$ cat config.mk
export PLATFORM = ihp-sg13g2
export DESIGN_NAME = fma_operand_stage
export DESIGN_NICKNAME = d
export VERILOG_FILES = /design/src/rtl/fma_pkg.sv /design/src/rtl/fma_unpack.sv /design/src/rtl/fma_operand_stage.sv
export SDC_FILE = /design/constraint.sdc
export NUM_CORES = 1
export LEC_CHECK = 0
export ABC_AREA = 1
export BUFFER_PORTS_ARGS = -buffer_cell sg13g2_buf_4
export CORE_MARGIN = 20
export CORE_UTILIZATION = 39
export CTS_CLUSTER_SIZE = 7
export DETAILED_ROUTE_END_ITERATION = 10
export HOLD_SLACK_MARGIN = 0.08
export MAX_ROUTING_LAYER = Metal4
export PLACE_DENSITY = 0.61
export SKIP_LAST_GASP = 1
export SLEW_MARGIN = 10
export SYNTH_ARGS = -nofsm -noshare
export SYNTH_HDL_FRONTEND = slang
export SYNTH_HIERARCHICAL = 1
export SYNTH_SLANG_ARGS = --single-unit
export TNS_END_PERCENT = 50
$ cat constraint.sdc
create_clock -name clk -period 3.75 [get_ports clk]
set_clock_uncertainty 0.15 [all_clocks]
set_input_delay 0.5625 -clock clk [delete_from_list [all_inputs] [get_ports clk]]
set_output_delay 0.5625 -clock clk [all_outputs]
set_load 0.01 [all_outputs]
$ cat src/rtl/fma_pkg.sv
// ---------------------------------------------------------------------------
// fma_pkg
// Shared definitions for the FMA front end: precision encodings, exponent
// biases, canonical quiet-NaN patterns, the per-operand classification
// record and helpers that build special results right-aligned per precision.
// ---------------------------------------------------------------------------
package fma_pkg;

  // Precision select as carried on in_prec / out_prec. Both 00 and 11 mean double.
  typedef enum logic [1:0] {
    PREC_DOUBLE   = 2'b00,
    PREC_HALF     = 2'b01,
    PREC_SINGLE   = 2'b10,
    PREC_DOUBLE_X = 2'b11
  } fma_prec_e;

  // Exponent biases; the all-ones exponent of each format is 2*bias+1.
  localparam int DP_BIAS = 1023;
  localparam int SP_BIAS = 127;
  localparam int HP_BIAS = 15;

  localparam logic [10:0] DP_EXP_MAX = 11'(2 * DP_BIAS + 1);
  localparam logic [10:0] SP_EXP_MAX = 11'(2 * SP_BIAS + 1);
  localparam logic [10:0] HP_EXP_MAX = 11'(2 * HP_BIAS + 1);

  // Canonical quiet NaNs, right-aligned, upper bits zero.
  localparam logic [63:0] DP_QNAN = 64'h7FF8_0000_0000_0000;
  localparam logic [63:0] SP_QNAN = 64'h0000_0000_7FC0_0000;
  localparam logic [63:0] HP_QNAN = 64'h0000_0000_0000_7E00;

  // Unpacked and classified view of one operand.
  typedef struct packed {
    logic        sign;
    logic [10:0] exp;   // biased, zero-extended; 0 for zero / flushed subnormal
    logic [52:0] mant;  // {hidden 1, fraction, zero pad}; 0 when zero
    logic        zero;  // true zero or flushed subnormal
    logic        inf;
    logic        nan;
    logic        snan;
  } fma_operand_t;

  // Canonical qNaN for the selected precision.
  function automatic logic [63:0] qnan_pattern(input logic [1:0] prec);
    logic [63:0] res;
    case (fma_prec_e'(prec))
      PREC_HALF:   res = HP_QNAN;
      PREC_SINGLE: res = SP_QNAN;
      default:     res = DP_QNAN;
    endcase
    return res;
  endfunction

  // Signed infinity for the selected precision, right-aligned.
  function automatic logic [63:0] inf_pattern(input logic [1:0] prec, input logic sign);
    logic [63:0] res;
    case (fma_prec_e'(prec))
      PREC_HALF:   res = {48'h0, sign, HP_EXP_MAX[4:0], 10'h0};
      PREC_SINGLE: res = {32'h0, sign, SP_EXP_MAX[7:0], 23'h0};
      default:     res = {sign, DP_EXP_MAX, 52'h0};
    endcase
    return res;
  endfunction

endpackage

$ cat src/rtl/fma_unpack.sv
// ---------------------------------------------------------------------------
// fma_unpack
// Combinational unpack/classify of one raw IEEE operand.
//   raw  : operand bits, right-aligned for the selected precision
//   prec : 01 half, 10 single, 00/11 double
//   op   : sign, zero-extended biased exponent, MSB-aligned hidden-bit
//          mantissa, and zero / inf / NaN / sNaN flags
// Subnormals are flushed: exponent 0, mantissa 0, zero flag set.
// ---------------------------------------------------------------------------
module fma_unpack
  import fma_pkg::*;
(
  input  logic [63:0]  raw,
  input  logic [1:0]   prec,
  output fma_operand_t op
);

  logic        sign_s;
  logic [10:0] exp_raw_s;
  logic [10:0] exp_max_s;
  logic [51:0] frac_s;     // fraction left-aligned so its MSB is always bit 51
  logic        exp_zero_s;
  logic        exp_ones_s;
  logic        frac_nz_s;

  // Field extraction: left-aligning the fraction lets the later logic ignore precision.
  always_comb begin
    case (fma_prec_e'(prec))
      PREC_HALF: begin
        sign_s    = raw[15];
        exp_raw_s = {6'h0, raw[14:10]};
        frac_s    = {raw[9:0], 42'h0};
        exp_max_s = HP_EXP_MAX;
      end
      PREC_SINGLE: begin
        sign_s    = raw[31];
        exp_raw_s = {3'h0, raw[30:23]};
        frac_s    = {raw[22:0], 29'h0};
        exp_max_s = SP_EXP_MAX;
      end
      default: begin
        sign_s    = raw[63];
        exp_raw_s = raw[62:52];
        frac_s    = raw[51:0];
        exp_max_s = DP_EXP_MAX;
      end
    endcase
  end

  assign exp_zero_s = (exp_raw_s == 11'h0);
  assign exp_ones_s = (exp_raw_s == exp_max_s);
  assign frac_nz_s  = (frac_s != 52'h0);

  // Classification; a zero exponent covers both true zero and flushed subnormal.
  always_comb begin
    op.sign = sign_s;
    op.zero = exp_zero_s;
    op.inf  = exp_ones_s & ~frac_nz_s;
    op.nan  = exp_ones_s & frac_nz_s;
    op.snan = exp_ones_s & frac_nz_s & ~frac_s[51];
    if (exp_zero_s) begin
      op.exp  = 11'h0;
      op.mant = 53'h0;
    end else begin
      op.exp  = exp_raw_s;
      op.mant = {1'b1, frac_s};
    end
  end

endmodule

$ cat src/rtl/fma_operand_stage.sv
// ---------------------------------------------------------------------------
// fma_operand_stage
// Two-stage operand front end for a*b+c. S1 captures the raw triple, S2
// captures the unpacked fields plus the special-case result. Valid/ready on
// both sides, one triple per cycle, latency 2 cycles.
//   clk, rst_n                  : clock, async active-low reset
//   in_valid/in_ready           : upstream handshake
//   in_a/in_b/in_c              : raw operands, right-aligned per in_prec
//   in_prec, in_tag             : precision select, opaque tag
//   out_valid/out_ready         : downstream handshake
//   out_sign/zero               : {c,b,a} signs / zero flags
//   out_exp_*/out_mant_*        : biased exponents / hidden-bit mantissas
//   out_prec, out_tag           : propagated with the operands
//   out_special/_res, invalid   : special-case result and invalid flag
// ---------------------------------------------------------------------------
module fma_operand_stage
  import fma_pkg::*;
#(
  parameter int TAG_W = 4
) (
  input  logic              clk,
  input  logic              rst_n,
  input  logic              in_valid,
  output logic              in_ready,
  input  logic [63:0]       in_a,
  input  logic [63:0]       in_b,
  input  logic [63:0]       in_c,
  input  logic [1:0]        in_prec,
  input  logic [TAG_W-1:0]  in_tag,
  output logic              out_valid,
  input  logic              out_ready,
  output logic [2:0]        out_sign,
  output logic [10:0]       out_exp_a,
  output logic [10:0]       out_exp_b,
  output logic [10:0]       out_exp_c,
  output logic [52:0]       out_mant_a,
  output logic [52:0]       out_mant_b,
  output logic [52:0]       out_mant_c,
  output logic [2:0]        out_zero,
  output logic [1:0]        out_prec,
  output logic [TAG_W-1:0]  out_tag,
  output logic              out_special,
  output logic [63:0]       out_special_res,
  output logic              out_invalid
);

  // Pipeline control
  logic              s1_valid_r;
  logic              s2_valid_r;
  logic              s1_load_s;
  logic              s2_load_s;

  // S1 raw capture
  logic [63:0]       s1_a_r;
  logic [63:0]       s1_b_r;
  logic [63:0]       s1_c_r;
  logic [1:0]        s1_prec_r;
  logic [TAG_W-1:0]  s1_tag_r;

  // Unpacked operands and special-case decision from S1 contents
  fma_operand_t      op_a_s;
  fma_operand_t      op_b_s;
  fma_operand_t      op_c_s;
  logic              any_nan_s;
  logic              any_snan_s;
  logic              inf_times_zero_s;
  logic              prod_inf_s;
  logic              prod_sign_s;
  logic              inf_cancel_s;
  logic              special_s;
  logic [63:0]       special_res_s;
  logic              invalid_s;

  // S2 result registers
  logic [2:0]        s2_sign_r;
  logic [10:0]       s2_exp_a_r;
  logic [10:0]       s2_exp_b_r;
  logic [10:0]       s2_exp_c_r;
  logic [52:0]       s2_mant_a_r;
  logic [52:0]       s2_mant_b_r;
  logic [52:0]       s2_mant_c_r;
  logic [2:0]        s2_zero_r;
  logic [1:0]        s2_prec_r;
  logic [TAG_W-1:0]  s2_tag_r;
  logic              s2_special_r;
  logic [63:0]       s2_special_res_r;
  logic              s2_invalid_r;

  // S2 accepts when empty or draining; S1 accepts when empty or moving into S2.
  // in_ready depends only on state and out_ready, never on in_valid.
  assign s2_load_s = ~s2_valid_r | out_ready;
  assign s1_load_s = ~s1_valid_r | s2_load_s;
  assign in_ready  = s1_load_s;

  // Stage valid flags; reset discards anything in flight.
  always_ff @(posedge clk or negedge rst_n) begin
    if (!rst_n) begin
      s1_valid_r <= 1'b0;
      s2_valid_r <= 1'b0;
    end else begin
      if (s1_load_s) begin
        s1_valid_r <= in_valid;
      end
      if (s2_load_s) begin
        s2_valid_r <= s1_valid_r;
      end
    end
  end

  // S1 raw operand capture; contents are don't-care while s1_valid_r is low.
  always_ff @(posedge clk) begin
    if (s1_load_s && in_valid) begin
      s1_a_r    <= in_a;
      s1_b_r    <= in_b;
      s1_c_r    <= in_c;
      s1_prec_r <= in_prec;
      s1_tag_r  <= in_tag;
    end
  end

  fma_unpack u_unpack_a (.raw(s1_a_r), .prec(s1_prec_r), .op(op_a_s));
  fma_unpack u_unpack_b (.raw(s1_b_r), .prec(s1_prec_r), .op(op_b_s));
  fma_unpack u_unpack_c (.raw(s1_c_r), .prec(s1_prec_r), .op(op_c_s));

  assign any_nan_s        = op_a_s.nan | op_b_s.nan | op_c_s.nan;
  assign any_snan_s       = op_a_s.snan | op_b_s.snan | op_c_s.snan;
  assign inf_times_zero_s = (op_a_s.inf & op_b_s.zero) | (op_b_s.inf & op_a_s.zero);
  assign prod_inf_s       = (op_a_s.inf | op_b_s.inf) & ~inf_times_zero_s;
  assign prod_sign_s      = op_a_s.sign ^ op_b_s.sign;
  assign inf_cancel_s     = prod_inf_s & op_c_s.inf & (prod_sign_s ^ op_c_s.sign);

  // Special-case resolution: NaN inputs win, then invalid forms, then infinities.
  always_comb begin
    special_s     = 1'b0;
    special_res_s = 64'h0;
    invalid_s     = 1'b0;
    if (any_nan_s) begin
      special_s     = 1'b1;
      special_res_s = qnan_pattern(s1_prec_r);
      invalid_s     = any_snan_s;
    end else if (inf_times_zero_s || inf_cancel_s) begin
      special_s     = 1'b1;
      special_res_s = qnan_pattern(s1_prec_r);
      invalid_s     = 1'b1;
    end else if (prod_inf_s) begin
      special_s     = 1'b1;
      special_res_s = inf_pattern(s1_prec_r, prod_sign_s);
      invalid_s     = 1'b0;
    end else if (op_c_s.inf) begin
      special_s     = 1'b1;
      special_res_s = inf_pattern(s1_prec_r, op_c_s.sign);
      invalid_s     = 1'b0;
    end else begin
      special_s     = 1'b0;
      special_res_s = 64'h0;
      invalid_s     = 1'b0;
    end
  end

  // S2 result capture; cleared at reset so outputs read zero before first use.
  always_ff @(posedge clk or negedge rst_n) begin
    if (!rst_n) begin
      s2_sign_r        <= 3'h0;
      s2_exp_a_r       <= 11'h0;
      s2_exp_b_r       <= 11'h0;
      s2_exp_c_r       <= 11'h0;
      s2_mant_a_r      <= 53'h0;
      s2_mant_b_r      <= 53'h0;
      s2_mant_c_r      <= 53'h0;
      s2_zero_r        <= 3'h0;
      s2_prec_r        <= 2'h0;
      s2_tag_r         <= '0;
      s2_special_r     <= 1'b0;
      s2_special_res_r <= 64'h0;
      s2_invalid_r     <= 1'b0;
    end else if (s2_load_s && s1_valid_r) begin
      s2_sign_r        <= {op_c_s.sign, op_b_s.sign, op_a_s.sign};
      s2_exp_a_r       <= op_a_s.exp;
      s2_exp_b_r       <= op_b_s.exp;
      s2_exp_c_r       <= op_c_s.exp;
      s2_mant_a_r      <= op_a_s.mant;
      s2_mant_b_r      <= op_b_s.mant;
      s2_mant_c_r      <= op_c_s.mant;
      s2_zero_r        <= {op_c_s.zero, op_b_s.zero, op_a_s.zero};
      s2_prec_r        <= s1_prec_r;
      s2_tag_r         <= s1_tag_r;
      s2_special_r     <= special_s;
      s2_special_res_r <= special_res_s;
      s2_invalid_r     <= invalid_s;
    end
  end

  assign out_valid       = s2_valid_r;
  assign out_sign        = s2_sign_r;
  assign out_exp_a       = s2_exp_a_r;
  assign out_exp_b       = s2_exp_b_r;
  assign out_exp_c       = s2_exp_c_r;
  assign out_mant_a      = s2_mant_a_r;
  assign out_mant_b      = s2_mant_b_r;
  assign out_mant_c      = s2_mant_c_r;
  assign out_zero        = s2_zero_r;
  assign out_prec        = s2_prec_r;
  assign out_tag         = s2_tag_r;
  assign out_special     = s2_special_r;
  assign out_special_res = s2_special_res_r;
  assign out_invalid     = s2_invalid_r;

endmodule

Word level (Yosys, flattened, before mapping)

Index checks and enable logic that the tools add are counted.

Equality and inequality tests: 5
Reduce and logical (&&, ||, !) cells: 9
Bitwise operators: 33
Mux-type cells: 26

Operators by type and width:

| kind                                                 | number |
|---|---|
| two-way mux 64 bit                                   | 7 |
| one-hot mux 52 bit (2 select lines)                  | 3 |
| one-hot mux 64 bit (2 select lines)                  | 2 |
| nonzero test 52 bit                                  | 3 |
| one-hot mux 63 bit (2 select lines)                  | 1 |
| one-hot mux 11 bit (2 select lines)                  | 4 |
| equality test 11 bit                                 | 3 |
| logical NOT 11 bit                                   | 3 |
| AND 1 bit                                            | 14 |
| inverter 1 bit                                       | 9 |
| bitwise OR 1 bit                                     | 8 |
| two-way mux 1 bit                                    | 6 |
| one-hot mux 1 bit (2 select lines)                   | 3 |
| equality test 2 x 1 -> 1 bit (second input constant) | 1 |
| equality test 2 bit (second input constant)          | 1 |
| logical AND 1 bit                                    | 2 |
| XOR 1 bit                                            | 2 |
| logical OR 1 bit                                     | 1 |

Register bits after elaboration: 470
Bits of input ports: 202

Depth between registers and ports, before layout

Gate-level depths: netlist of run 1.

Word-level depth: 14
Mapped depth: 19
Depth with buffers taken out: 18

Modules after synthesis

Netlist of run 1, hierarchy kept.

Modules (own cells, without submodules):

| module            | area an instance (um2) | times used | seq. area each (um2) | cells each |
|---|---|---|---|---|
| fma_operand_stage | 29984.8                | 1          | 20330.4              | 1014 |
| fma_unpack        | 2781.4                 | 3          | 0.0                  | 288 |

Worst setup path before layout of run 1

No wires, ideal clock.

Path type: register to register
From: register s1_prec_r[0]
To: register s2_special_res_r[63], in the netlist out_special_res[63]
Setup slack: 1.565 ns
Clock period less this slack: 2.185 ns
Buffers on the path: 4
Setup time: 0.118 ns
Data arrival time: 1.917 ns
Cell stages (with the launch flop): 16
Path through: dfrbpq_1 > xor2_1 > buf_8 > nor2b_1 > nor3_2 > nand4_1 > nor3_2 > buf_8 > buf_16 > buf_1 > nand2_1 > nand2_1 > nor2_1 > o21ai_1 > nand3_1 > nand2_1

RTL lines:

| element                                                             | RTL line                 | text |
|---|---|---|
| start: declaration                                                  | fma_operand_stage.sv:57  | `logic [1:0] s1_prec_r;` |
| start signal: assignment                                            | fma_operand_stage.sv:116 | `s1_prec_r <= in_prec;` |
| equality test 2 bit or equality test 2 x 1 -> 1 bit (tied branches) | fma_unpack.sv:28         | `case (fma_prec_e'(prec))` |
| one-hot mux 11 bit (2 select lines) (*)                             | fma_unpack.sv:28         |  |
| logical NOT 11 bit (*)                                              | fma_unpack.sv:50         | `assign exp_zero_s = (exp_raw_s == 11'h0);` |
| via u_unpack_a.exp_zero_s                                           | fma_unpack.sv:22         | `logic exp_zero_s;` |
| AND 1 bit (*)                                                       | fma_operand_stage.sv:127 | `assign inf_times_zero_s = (op_a_s.inf & op_b_s.zero) \| (op_b_s.inf & op_a_s.zero);` |
| bitwise OR 1 bit (*)                                                | fma_operand_stage.sv:127 |  |
| inverter 1 bit                                                      | fma_operand_stage.sv:128 | `assign prod_inf_s = (op_a_s.inf \| op_b_s.inf) & ~inf_times_zero_s;` |
| AND 1 bit                                                           | fma_operand_stage.sv:128 |  |
| AND 1 bit (2 in series)                                             | fma_operand_stage.sv:130 | `assign inf_cancel_s = prod_inf_s & op_c_s.inf & (prod_sign_s ^ op_c_s.sign);` |
| logical OR 1 bit                                                    | fma_operand_stage.sv:141 | `end else if (inf_times_zero_s \|\| inf_cancel_s) begin` |
| two-way mux 64 bit (*)                                              | fma_operand_stage.sv:141 |  |
| two-way mux 64 bit (*)                                              | fma_operand_stage.sv:137 | `if (any_nan_s) begin` |
| end signal: assignment                                              | fma_operand_stage.sv:188 | `s2_special_res_r <= special_res_s;` |
| end: declaration                                                    | fma_operand_stage.sv:86  | `logic [63:0] s2_special_res_r;` |

The timed path passes the listed nets; every way through them passes the cells marked *.
A chain may end at the register's enable or synchronous reset.

==> results_dict.tcl, run 1 <==
set metrics [dict create \
    status "complete, but fails checks" \
    violations "max-fanout violations" \
    nets 2857 \
    rsz0062_at_grt "false" \
    drive_gt1_frac 0.267 \
    yosys_warnings 6 \
    cts_setup_buffers 0 \
    ys_seq_elements 415 \
    die_y_um 353 \
    cp.arrival_ns 3.07 \
    drv_fanout 1 \
    syn_inst 1878 \
    root_buffer "buf_16" \
    drc_errors 0 \
    ctsHoldBuffers 0 \
    cp_max_fo 7 \
    dieWidth_um 353 \
    dp_hpwl_mm 80.1 \
    vias_per_cell 5.57 \
    gp_congestion 0.796 \
    final-hold-violation-count 0 \
    power_mw 16.7 \
    setup_viol_count_final 0 \
    startpoint "s1_prec_r[0]$_DFFE_PP_" \
    dr_total_vias 14800 \
    max_freq_ghz 0.332 \
    dr_wl_metal3_mm 53.5 \
    rows 82 \
    synth_most_common_cell "dfrbpq_1" \
    yosys.area.top_type "dfrbpq_1" \
    final_max_slew_viol_count 0 \
    clk_latency_ns 0.33 \
    taps 0 \
    h-tree-depth 4 \
    wl_metal2_mm 40.8 \
    synthTopCellsByArea "dfrbpq_1 (53%), mux2_1 (18%), buf_16 (3.8%)" \
    ant_nets 0 \
    powerDensity_nw_per_um2 345 \
    synth_cell_type_count 31 \
    cts.path.max_buffers 3 \
    required_ns 3.81 \
    hold_class "flop to flop" \
    area_growth_pct 26.8 \
    start_util 0.395 \
    leakage_nw 3410 \
    tritoncts "done" \
    final_area_um2 48600 \
    grt_start_max_net_pins 17 \
    postPlaceCellArea_um2 44900 \
    yosys-top-cells-count "dfrbpq_1 (415), mux2_1 (388), nor2_1 (197)" \
    tritoncts.num_buffers 77 \
    min_period_ns 3.01 \
    clkTransAtPathRegs_ns 0.02 \
    cts_resized 0 \
    core_area_um2 97000 \
    r2r_end "out_special_res[15]$_DFFE_PN0P_" \
    peakVddDrop_mv 8.93 \
    io_buffers 439 \
    final_util 0.501 \
    layout_setup_ws_ns 0.737 \
    r2r_slack_ns 0.74 \
    diodes 0 \
    cts_sinks 415 \
    endpoint "out_special_res[15]$_DFFE_PN0P_" \
    grt_pass1_wl_mm 137 \
    grt_pass1_vias 16700 \
    maxSlewHeadroom 0.777 \
    reg2reg_from "s1_prec_r[0]$_DFFE_PP_" \
    nFillCells 5386 \
    pre_cts_slack_ns 0.779 \
    die_area_um2 125000 \
    cap_violations 0 \
    yosys.area.top_type_share 0.530 \
    grtUsageTotal 0.136 \
    overflow 0 \
    finalCritPeriodShare 0.803 \
    worst-setup-path-type "flop to flop" \
    ys_seq_area_frac 0.530 \
    tightest_slew_ns 0.559 \
    r2r_cells 19 \
    startpoint_type "flop" \
    first_pass_iters 5 \
    synth_area_um2 38300 \
    ioPinCount 474 \
    wire_per_inst_um 35.8 \
    postSynthAreaPerCell_um2 20.4 \
    antenna_found_initial 0 \
    synth-main-ff-cell "dfrbpq_1" \
    drt-initial-drc-count 527 \
    tns_ns 0 \
    wl_metal4_um 904 \
    cp-end-kind "flop" \
    totalWireLength_mm 95.3 \
]
[how the worst min path moves through the flow]
| stage | start | cells after the start | end |
|---|---|---|---|
| 5_1_grt | out_special_res[63]$_DFFE_PN0P_ | 2 | out_special_res[63]$_DFFE_PN0P_ |
| 3_3_place_gp | out_tag[0]$_DFFE_PN0P_ | 2 | out_tag[0]$_DFFE_PN0P_ |
| 2_1_floorplan | s1_tag_r[0]$_DFFE_PP_ | 2 | s1_tag_r[0]$_DFFE_PP_ |
| 3_5_place_dp | out_special_res[22]$_DFFE_PN0P_ | 2 | out_special_res[22]$_DFFE_PN0P_ |
| 6_report | out_tag[0]$_DFFE_PN0P_ | 2 | out_tag[0]$_DFFE_PN0P_ |
| 4_1_cts | out_special_res[22]$_DFFE_PN0P_ | 2 | out_special_res[22]$_DFFE_PN0P_ |
[critical path, cell delays in order, from the launching register on]
cell and delay (ns):
dfrbpq_1 0.20, buf_1 0.19, xor2_1 0.40, buf_1 0.22, buf_2 0.15, buf_1 0.19
a21oi_1 0.07, nor2_1 0.07, nand2_1 0.06, nor2_1 0.10, nand3_1 0.23, nor2b_2 0.13
nor2_1 0.06, nor3_1 0.09, inv_1 0.06, nor2_1 0.11, inv_1 0.09, a21oi_2 0.16
nand3_1 0.11, nand2_1 0.04
[cell type report]
type | instances | area, um^2 | share of cell area
Sequential cell | 415 | 20300 | 0.418
Tie cell | 232 | 1680 | 0.0347
Clock buffer | 82 | 3720 | 0.0766
Multi-Input combinational cell | 1166 | 14300 | 0.295
Timing Repair Buffer | 628 | 7770 | 0.160
Inverter | 135 | 751 | 0.0155
[cells by family after synthesis]
| group | count (synthesis) | synth area share |
|---|---|---|
| AOI/OAI and AO/OA | 121 | 0.0290 |
| buffers and inverters | 295 | 0.0952 |
| muxes | 388 | 0.184 |
| xor gates and xnor gates | 8 | 0.00303 |
| other | 2 | 0.000379 |
| DFF | 415 | 0.530 |
| and+or+nand+nor | 649 | 0.158 |
[cell usage in the layout (no fill, tap or decap)]
cell type	n
buf_1	182
nand3b_1	3
nand2b_1	1
nand2_1	169
nor2b_2	24
nand2_2	6
nand4_1	6
mux2_1	388
buf_2	5
inv_4	2
dfrbpq_1	415
a21oi_2	1
nand3_1	24
tiehi	198
nor2_1	197
inv_1	130
a21o_1	1
buf_16	82
xnor2_1	5
buf_4	441
inv_2	3
a22oi_1	3
a21oi_1	74
nor2b_1	48
nor3_2	84
nor3_1	24
o21ai_1	42
tielo	34
xor2_1	3
nor2_2	63
[state kept, by name (all words and copies together) (netlist names), 2 cells and up]
name             cells
out_mant_a          53
out_mant_c          53
out_prec             2
out_sign             3
s1_b_r              64
out_mant_b          53
out_tag              4
out_special_res      9
out_exp_c           11
out_exp_b           11
out_zero             3
s1_prec_r            2
s1_a_r              64
out_exp_a           11
s1_tag_r             4
s1_c_r              64
[layer usage]
layer / global-route usage / up-vias / part of all wire
Metal4: 0.000101 / 0 / 0.0095
Metal2: 0.190 / 6834 / 0.43
Metal3: 0.200 / 160 / 0.56
Metal5: - / - / 0
Metal1: - / 7816 / -
[power breakdown]
part / internal (mW) / total [mW] / switching (mW)
logic: 2.10 / 3.87 / 1.76
clock network: 3.17 / 4.64 / 1.46
registers: 7.61 / 8.24 / 0.627
total: 12.9 / 16.7 / 3.85
[stage by stage]
| stage | std cells | hold slack, ns |
|---|---|---|
| floorplan | 2108 | 0.121 |
| global placement | 2576 | 0.133 |
| detailed placement | 2576 | 0.136 |
| CTS | 2658 | 0.144 |
| global route | 2658 | 0.162 |
| finish | 2658 | 0.144 |
No activity file was read; power rests on OpenSTA's default activity.
==> inputs of run 2 (changes only) <==
--- a/config.mk
+++ b/config.mk
@@ -5,7 +5,7 @@
 export SDC_FILE = /design/constraint.sdc
 export NUM_CORES = 1
 export LEC_CHECK = 0
-export ABC_AREA = 1
+export ABC_AREA = 0
 export BUFFER_PORTS_ARGS = -buffer_cell sg13g2_buf_4
 export CORE_MARGIN = 20
 export CORE_UTILIZATION = 39
==> constraint.sdc (replaced) <==
create_clock -name clk -period 3.1 [get_ports clk]
set_clock_uncertainty 0.15 [all_clocks]
set_input_delay 0.465 -clock clk [delete_from_list [all_inputs] [get_ports clk]]
set_output_delay 0.465 -clock clk [all_outputs]
set_load 0.01 [all_outputs]
==> run 2 against run 1 <==
  * The flow still finishes with violations (max-fanout violations)
  * Clock-buffer cell count did not move
  * Setup slack got worse by 0.23 ns
  * Sequential share of layout area fell by 0.31 points
  * Critical endpoint is now out_special_res[63]$_DFFE_PN0P_
  * Power rose by 14%
  * Synthesized cell count fell by 14%
  * Non-clock buffer count rose by 17
  * Critical path depth fell by 7
  * Wire length rose by 0.11%
  * Clock power rose by 21%
  * Cell area rose by 0.75%
  * Via count fell by 4.2%
  * Largest power group unchanged
  * Fmax rose by 16%
==> results_dict.tcl, run 2 <==
set metrics [dict create \
    status "complete, but fails checks" \
    cts.path.max_buffers 3 \
    ant_nets 0 \
    nets 2610 \
    cp_max_fo 8 \
    mostFrequentLayoutCell "mux2_1" \
    final_area_um2 49000 \
    core_area_um2 96900 \
    final_max_slew_viol_count 0 \
    start_util 0.394 \
    yosys_warnings 6 \
    hold_class "flop to flop" \
    leakage_nw 3410 \
    first_pass_iters 7 \
    rsz0062_at_grt "false" \
    synth-main-ff-cell "dfrbpq_1" \
    hp-start "out_special_res[30]$_DFFE_PN0P_" \
    numPlacedInstances 2329 \
    required_ns 3.14 \
    drt-initial-drc-count 690 \
    cts_resized 0 \
    violations "max-fanout violations" \
    cp_slowest_cell "dfrbpq_1" \
    dieWidth_um 353 \
    vias_per_cell 5.88 \
    area_growth_pct 28.3 \
    min_period_ns 2.60 \
    clk_latency_ns 0.33 \
    yosys.area.top_type_share 0.533 \
    cp-end-kind "flop" \
    r2r_slack_ns 0.50 \
    wl_metal2_mm 41.5 \
    clkTransAtPathRegs_ns 0.02 \
    powerDensity_nw_per_um2 389 \
    max_freq_ghz 0.385 \
    min_to "out_special_res[30]$_DFFE_PN0P_" \
    overflow 0 \
    cp.arrival_ns 2.64 \
    grt_pass1_wl_mm 136 \
    dp_hpwl_mm 79.0 \
    grtUsageTotal 0.137 \
    yosys.area.top_type "dfrbpq_1" \
    gp_congestion 0.797 \
    cap_violations 0 \
    setup_viol_count_final 0 \
    synthTopCellsByArea "dfrbpq_1 (53%), mux2_1 (28%), buf_16 (2.5%)" \
    r2r_end "out_special_res[63]$_DFFE_PN0P_" \
    reg_top3 "s1_a_r (64), s1_b_r (64), s1_c_r (64)" \
    peakVddDrop_mv 8.62 \
    wire_per_inst_um 39.6 \
    tritoncts "done" \
    grt_pass1_vias 15900 \
    maxSlewHeadroom 0.798 \
    cts_setup_buffers 0 \
    startpoint_type "flop" \
    tns_ns 0 \
    synth_cell_type_count 35 \
    postSynthAreaPerCell_um2 23.7 \
    crit_chain "buf_2 > buf_1 > buf_1 > mux2_1 > mux2_1 > nor4_1 > and4_1 > a221oi_1 > nor3_1 > and2_1 > nand3_1 > o21ai_1" \
    totalWireLength_mm 95.4 \
    r2r_cells 12 \
    die_y_um 353 \
    tritoncts.num_buffers 77 \
    synth_most_common_cell "mux2_1" \
    ys_seq_area_frac 0.533 \
    taps 0 \
    grt_start_max_net_pins 17 \
    diodes 0 \
    synth_area_um2 38200 \
    dr_total_vias 14200 \
    drc_errors 0 \
    io_buffers 439 \
    reg2reg_from "s1_prec_r[1]$_DFFE_PP_" \
    antenna_found_initial 0 \
    final-hold-violation-count 0 \
    ctsHoldBuffers 0 \
    die_area_um2 124000 \
    ys_seq_elements 415 \
    root_buffer "buf_16" \
    worst-setup-path-type "flop to flop" \
    min_path_cells 2 \
    finalCritPeriodShare 0.838 \
    max_stage_delay_ns 0.27 \
    drv_fanout 1 \
    cts_sinks 415 \
    layout_common_cells "mux2_1 (581), buf_4 (439), dfrbpq_1 (415)" \
    syn_inst 1612 \
    dr_wl_metal3_mm 52.5 \
    ioPinCount 474 \
    tightest_slew_ns 0.506 \
    rows 82 \
    yosys-top-cells-count "mux2_1 (581), dfrbpq_1 (415), and2_1 (102)" \
    fin_cells 2411 \
    wl_metal4_mm 1.43 \
    h-tree-depth 4 \
    drive_gt1_frac 0.257 \
    postPlaceCellArea_um2 45200 \
]
run 2: cell count changes after synthesis, sizes merged, moves of 11 or more:
cell   delta
nor2    -214
mux2    +199
nand2   -144
inv     -124
and2    +102
nor3     -91
a21oi    -55
nor4     +43
nor2b    -34
a22oi    +25
and3     +18
o21ai    -16
a21o     +11
run 2: cells by family (layout without fill, tap and decap cells):
family	count (synthesis)	after routing	synth area share
flip-flops	415	415	0.533
other	2	232	0.000380
AO/OA/AOI/OAI	89	89	0.0240
buffers and inverters	169	738	0.0695
AND/OR/NAND/NOR	345	345	0.0923
XOR/XNOR	5	5	0.00190
multiplexers	587	587	0.279
run 2: metal layers:
| layer | up-vias | share of wire | GRT usage |
|---|---|---|---|
| Metal3 | 232 | 0.55 | 0.197 |
| Metal5 | - | 0 | - |
| Metal2 | 6527 | 0.43 | 0.197 |
| Metal1 | 7426 | - | - |
| Metal4 | 0 | 0.015 | 0.000875 |
run 2: worst max-delay path, delay by kind of cell, from the launching register on:
kind            cells  cell delay (ns)
simple gates        5             0.89
flops               1             0.27
compound gates      2             0.24
buf+inv             3             0.58
mux                 2             0.34
run 2: worst max-delay path by stage:
stage                      startpoint                              end  slack (ns)  cells past startpoint
2_1_floorplan  s1_prec_r[1]$_DFFE_PP_  out_special_res[15]$_DFFE_PN0P_        0.89                     12
3_3_place_gp   s1_prec_r[1]$_DFFE_PP_       out_mant_a[31]$_DFFE_PN0P_        0.57                     11
3_5_place_dp   s1_prec_r[1]$_DFFE_PP_  out_special_res[63]$_DFFE_PN0P_        0.51                     12
4_1_cts        s1_prec_r[1]$_DFFE_PP_  out_special_res[63]$_DFFE_PN0P_        0.49                     12
5_1_grt        s1_prec_r[1]$_DFFE_PP_  out_special_res[31]$_DFFE_PN0P_        0.27                     12
6_report       s1_prec_r[1]$_DFFE_PP_  out_special_res[63]$_DFFE_PN0P_        0.50                     12
run 2: cell type report:
type | instances | area, um^2
sequential | 415 | 20300
inverter | 11 | 65.3
multi-input combinational | 1026 | 15200
fill | 5259 | 47900
clock buffer | 82 | 3720
timing repair buffer | 645 | 7980
tie | 232 | 1680
run 2: where the power goes:
group          switching (mW)  total (mW)  internal (mW)
registers               0.715        9.54           8.82
logic                    1.57        3.89           2.32
clock network            1.76        5.60           3.84
total                    4.05        19.0           15.0
run 2: stage by stage:
step | setup WS [ns] | hold slack (ns) | power [mW] | util
after floorplan | 0.890 | 0.133 | 11.5 | -
after global placement | 0.574 | 0.122 | 13.5 | 0.467
after detailed placement | 0.512 | 0.127 | 13.5 | 0.467
after CTS | 0.491 | 0.0928 | 19.2 | 0.505
after global routing | 0.275 | 0.0893 | 19.7 | 0.505
final | 0.503 | 0.127 | 19.0 | 0.505
==> inputs of run 3 (changes only) <==
--- a/config.mk
+++ b/config.mk
@@ -5,7 +5,7 @@
 export SDC_FILE = /design/constraint.sdc
 export NUM_CORES = 1
 export LEC_CHECK = 0
-export ABC_AREA = 0
+export ABC_AREA = 1
 export BUFFER_PORTS_ARGS = -buffer_cell sg13g2_buf_4
 export CORE_MARGIN = 20
 export CORE_UTILIZATION = 39
@@ -13,7 +13,7 @@
 export DETAILED_ROUTE_END_ITERATION = 10
 export HOLD_SLACK_MARGIN = 0.08
 export MAX_ROUTING_LAYER = Metal4
-export PLACE_DENSITY = 0.61
+export PLACE_DENSITY = 0.63
 export SKIP_LAST_GASP = 1
 export SLEW_MARGIN = 10
 export SYNTH_ARGS = -nofsm -noshare
==> constraint.sdc (replaced) <==
create_clock -name clk -period 2.1 [get_ports clk]
set_clock_uncertainty 0.15 [all_clocks]
set_input_delay 0.315 -clock clk [delete_from_list [all_inputs] [get_ports clk]]
set_output_delay 0.315 -clock clk [all_outputs]
set_load 0.01 [all_outputs]
==> run 3 against run 2 <==
  * The flow finishes with violations (max-fanout violations, negative setup slack)
  * Clock-buffer cell count rose by 2
  * Critical path depth rose by 7
  * Hold slack improved by 0.015 ns
  * Wire length rose by 9.3%
  * Register-to-register slack got worse by 0.72 ns
  * Utilization rose by 7.5 points
  * Sequential power rose by 53%
  * Non-clock buffer count rose by 474
==> results_dict.tcl, run 3 (synthesis gave the netlist of run 1 again) <==
set metrics [dict create \
    peakVddDrop_mv 12.1 \
    tightest_slew_ns 0.339 \
    grt_start_max_net_pins 17 \
    hp-start "s1_tag_r[0]$_DFFE_PP_" \
    ant_nets 0 \
    r2r_end "out_special_res[31]$_DFFE_PN0P_" \
    dieWidth_um 353 \
    status "complete, but fails checks" \
    min_period_ns 2.32 \
    hold_ws_ns 0.142 \
    finalCritPeriodShare 1.10 \
    clkTransAtPathRegs_ns 0.02 \
    drive_gt1_frac 0.300 \
    multi_input_area_um2 14800 \
    path_buf_inv 7 \
    worst-setup-path-type "flop to flop" \
    diodes 0 \
    min_to "s1_tag_r[0]$_DFFE_PP_" \
    nFillCells 4752 \
    reg_top3 "s1_a_r (64), s1_b_r (64), s1_c_r (64)" \
    core_area_um2 97000 \
    startpoint_type "flop" \
    power_mw 31.4 \
    cp_slowest_cell "dfrbpq_2" \
    start_util 0.395 \
    tritoncts "done" \
    totalWireLength_mm 104 \
    drc_errors 0 \
    ff_latch_area_um2 20300 \
    dr_total_vias 16700 \
    startpoint "s1_prec_r[0]$_DFFE_PP_" \
    first_pass_iters 5 \
    cap_violations 0 \
    wl_metal4_mm 1.75 \
    powerDensity_nw_per_um2 558 \
    cts.path.max_buffers 3 \
    dp_hpwl_mm 82.3 \
    ioPinCount 474 \
    wl_metal2_mm 47.4 \
    layout_common_cells "buf_4 (450), dfrbpq_1 (413), mux2_1 (388)" \
    clk_latency_ns 0.33 \
    postPlaceCellArea_um2 47400 \
    root_buffer "buf_16" \
    violations "max-fanout violations, negative setup slack" \
    io_buffers 439 \
    max_stage_delay_ns 0.24 \
    r2r_cells 19 \
    area_growth_pct 46.9 \
    cp_max_fo 6 \
    cp-end-kind "flop" \
    wire_per_inst_um 33.1 \
    reg2reg_from "s1_prec_r[0]$_DFFE_PP_" \
    r2r_slack_ns -0.22 \
    mostFrequentLayoutCell "buf_4" \
    taps 0 \
    final_max_slew_viol_count 0 \
    required_ns 2.15 \
    nets 3348 \
    die_y_um 353 \
    tns_ns -5.54 \
    drt-initial-drc-count 658 \
    tritoncts.num_buffers 77 \
    die_area_um2 125000 \
    setup_viol_count_final 69 \
    vias_per_cell 5.31 \
    final-hold-violation-count 0 \
    crit_family "simple AND/OR/NAND/NOR gates" \
    dr_wl_metal3_mm 55.1 \
    layout_setup_ws_ns -0.215 \
    rsz0062_at_grt "true" \
    min_path_cells 2 \
    hold_class "flop to flop" \
    cts_sinks 415 \
    h-tree-depth 4 \
    cp.arrival_ns 2.37 \
    gp_congestion 0.802 \
    final_area_um2 56300 \
    fin_cells 3151 \
    drv_fanout 1 \
    crit_chain "buf_8 > buf_2 > xor2_1 > buf_8 > buf_2 > buf_8 > o21ai_1 > nand3_1 > nand2_1 > nand4_1 > buf_2 > nor2b_2 > nand2_2 > nand2_2 > buf_1 > nor3_2 > a21oi_2 > nand3_1 > nand2_1" \
    maxSlewHeadroom 0.865 \
    overflow 0 \
    leakage_nw 3130 \
    antenna_found_initial 0 \
    grtUsageTotal 0.148 \
    max_freq_ghz 0.432 \
    grt_pass1_vias 18800 \
    grt_pass1_wl_mm 151 \
    rows 82 \
    numPlacedInstances 2788 \
]
==> run 3: cell count changes in the layout (fill, tap and decap cells not counted), moves of 114 or more <==
cell,previous run,this run
dlygate4sd3_1,0,199
inv_1,8,127
mux2_1,581,388
nand2_1,27,141
nor2_1,22,168
buf_1,184,343
==> run 3: worst register-to-register path: cells and delay by family, from the launching register on <==
family	cells	stage delay, ns
buf+inv	7	0.68
simple gates	9	0.73
compound gates	2	0.28
flops	1	0.24
xor+xnor	1	0.11
==> run 3: cell type report <==
type | count | area share
Tie cell | 232 | 0.0299
Inverter | 135 | 0.0136
Sequential cell | 415 | 0.361
Multi-Input combinational cell | 1166 | 0.262
Timing Repair Buffer | 1119 | 0.267
Clock buffer | 84 | 0.0663
==> run 3: report_power, final <==
group	internal (mW)	switching (mW)
registers	13.6	1.04
logic	4.80	3.70
clock network	5.67	2.62
==> run 3: metal layers <==
layer / up-vias / track usage / part of all wire
Metal1: 8804 / - / -
Metal2: 7649 / 0.223 / 0.45
Metal3: 269 / 0.204 / 0.53
Metal4: 0 / 0.000939 / 0.017
Metal5: - / - / 0
==> run 3: worst max-delay path by stage <==
stage | slack [ns] | end | cells past startpoint
final | -0.22 | out_special_res[31]$_DFFE_PN0P_ | 19
after global placement | -0.31 | out_special_res[15]$_DFFE_PN0P_ | 18
after detailed placement | -0.32 | out_special_res[31]$_DFFE_PN0P_ | 18
after global routing | -0.38 | out_special_res[31]$_DFFE_PN0P_ | 19
after floorplan | 0.07 | out_special_res[63]$_DFFE_PN0P_ | 15
after CTS | -0.15 | out_special_res[31]$_DFFE_PN0P_ | 18
==> run 3: per-stage QoR <==
step | setup slack, ns | utilization
3_3_place_gp | -0.306 | 0.489
4_1_cts | -0.149 | 0.572
2_1_floorplan | 0.0701 | -
5_1_grt | -0.381 | 0.580
6_report | -0.215 | 0.580
3_5_place_dp | -0.318 | 0.489
==> run 3: repair_timing <==
item	4_1_cts	5_1_grt
setup buffers	89	22
endpoints found under the hold margin	200	0
resized for setup	76	114
hold buffers	199	0
setup endpoints to repair	155	171
pin swaps	30	25
cloned	0	0
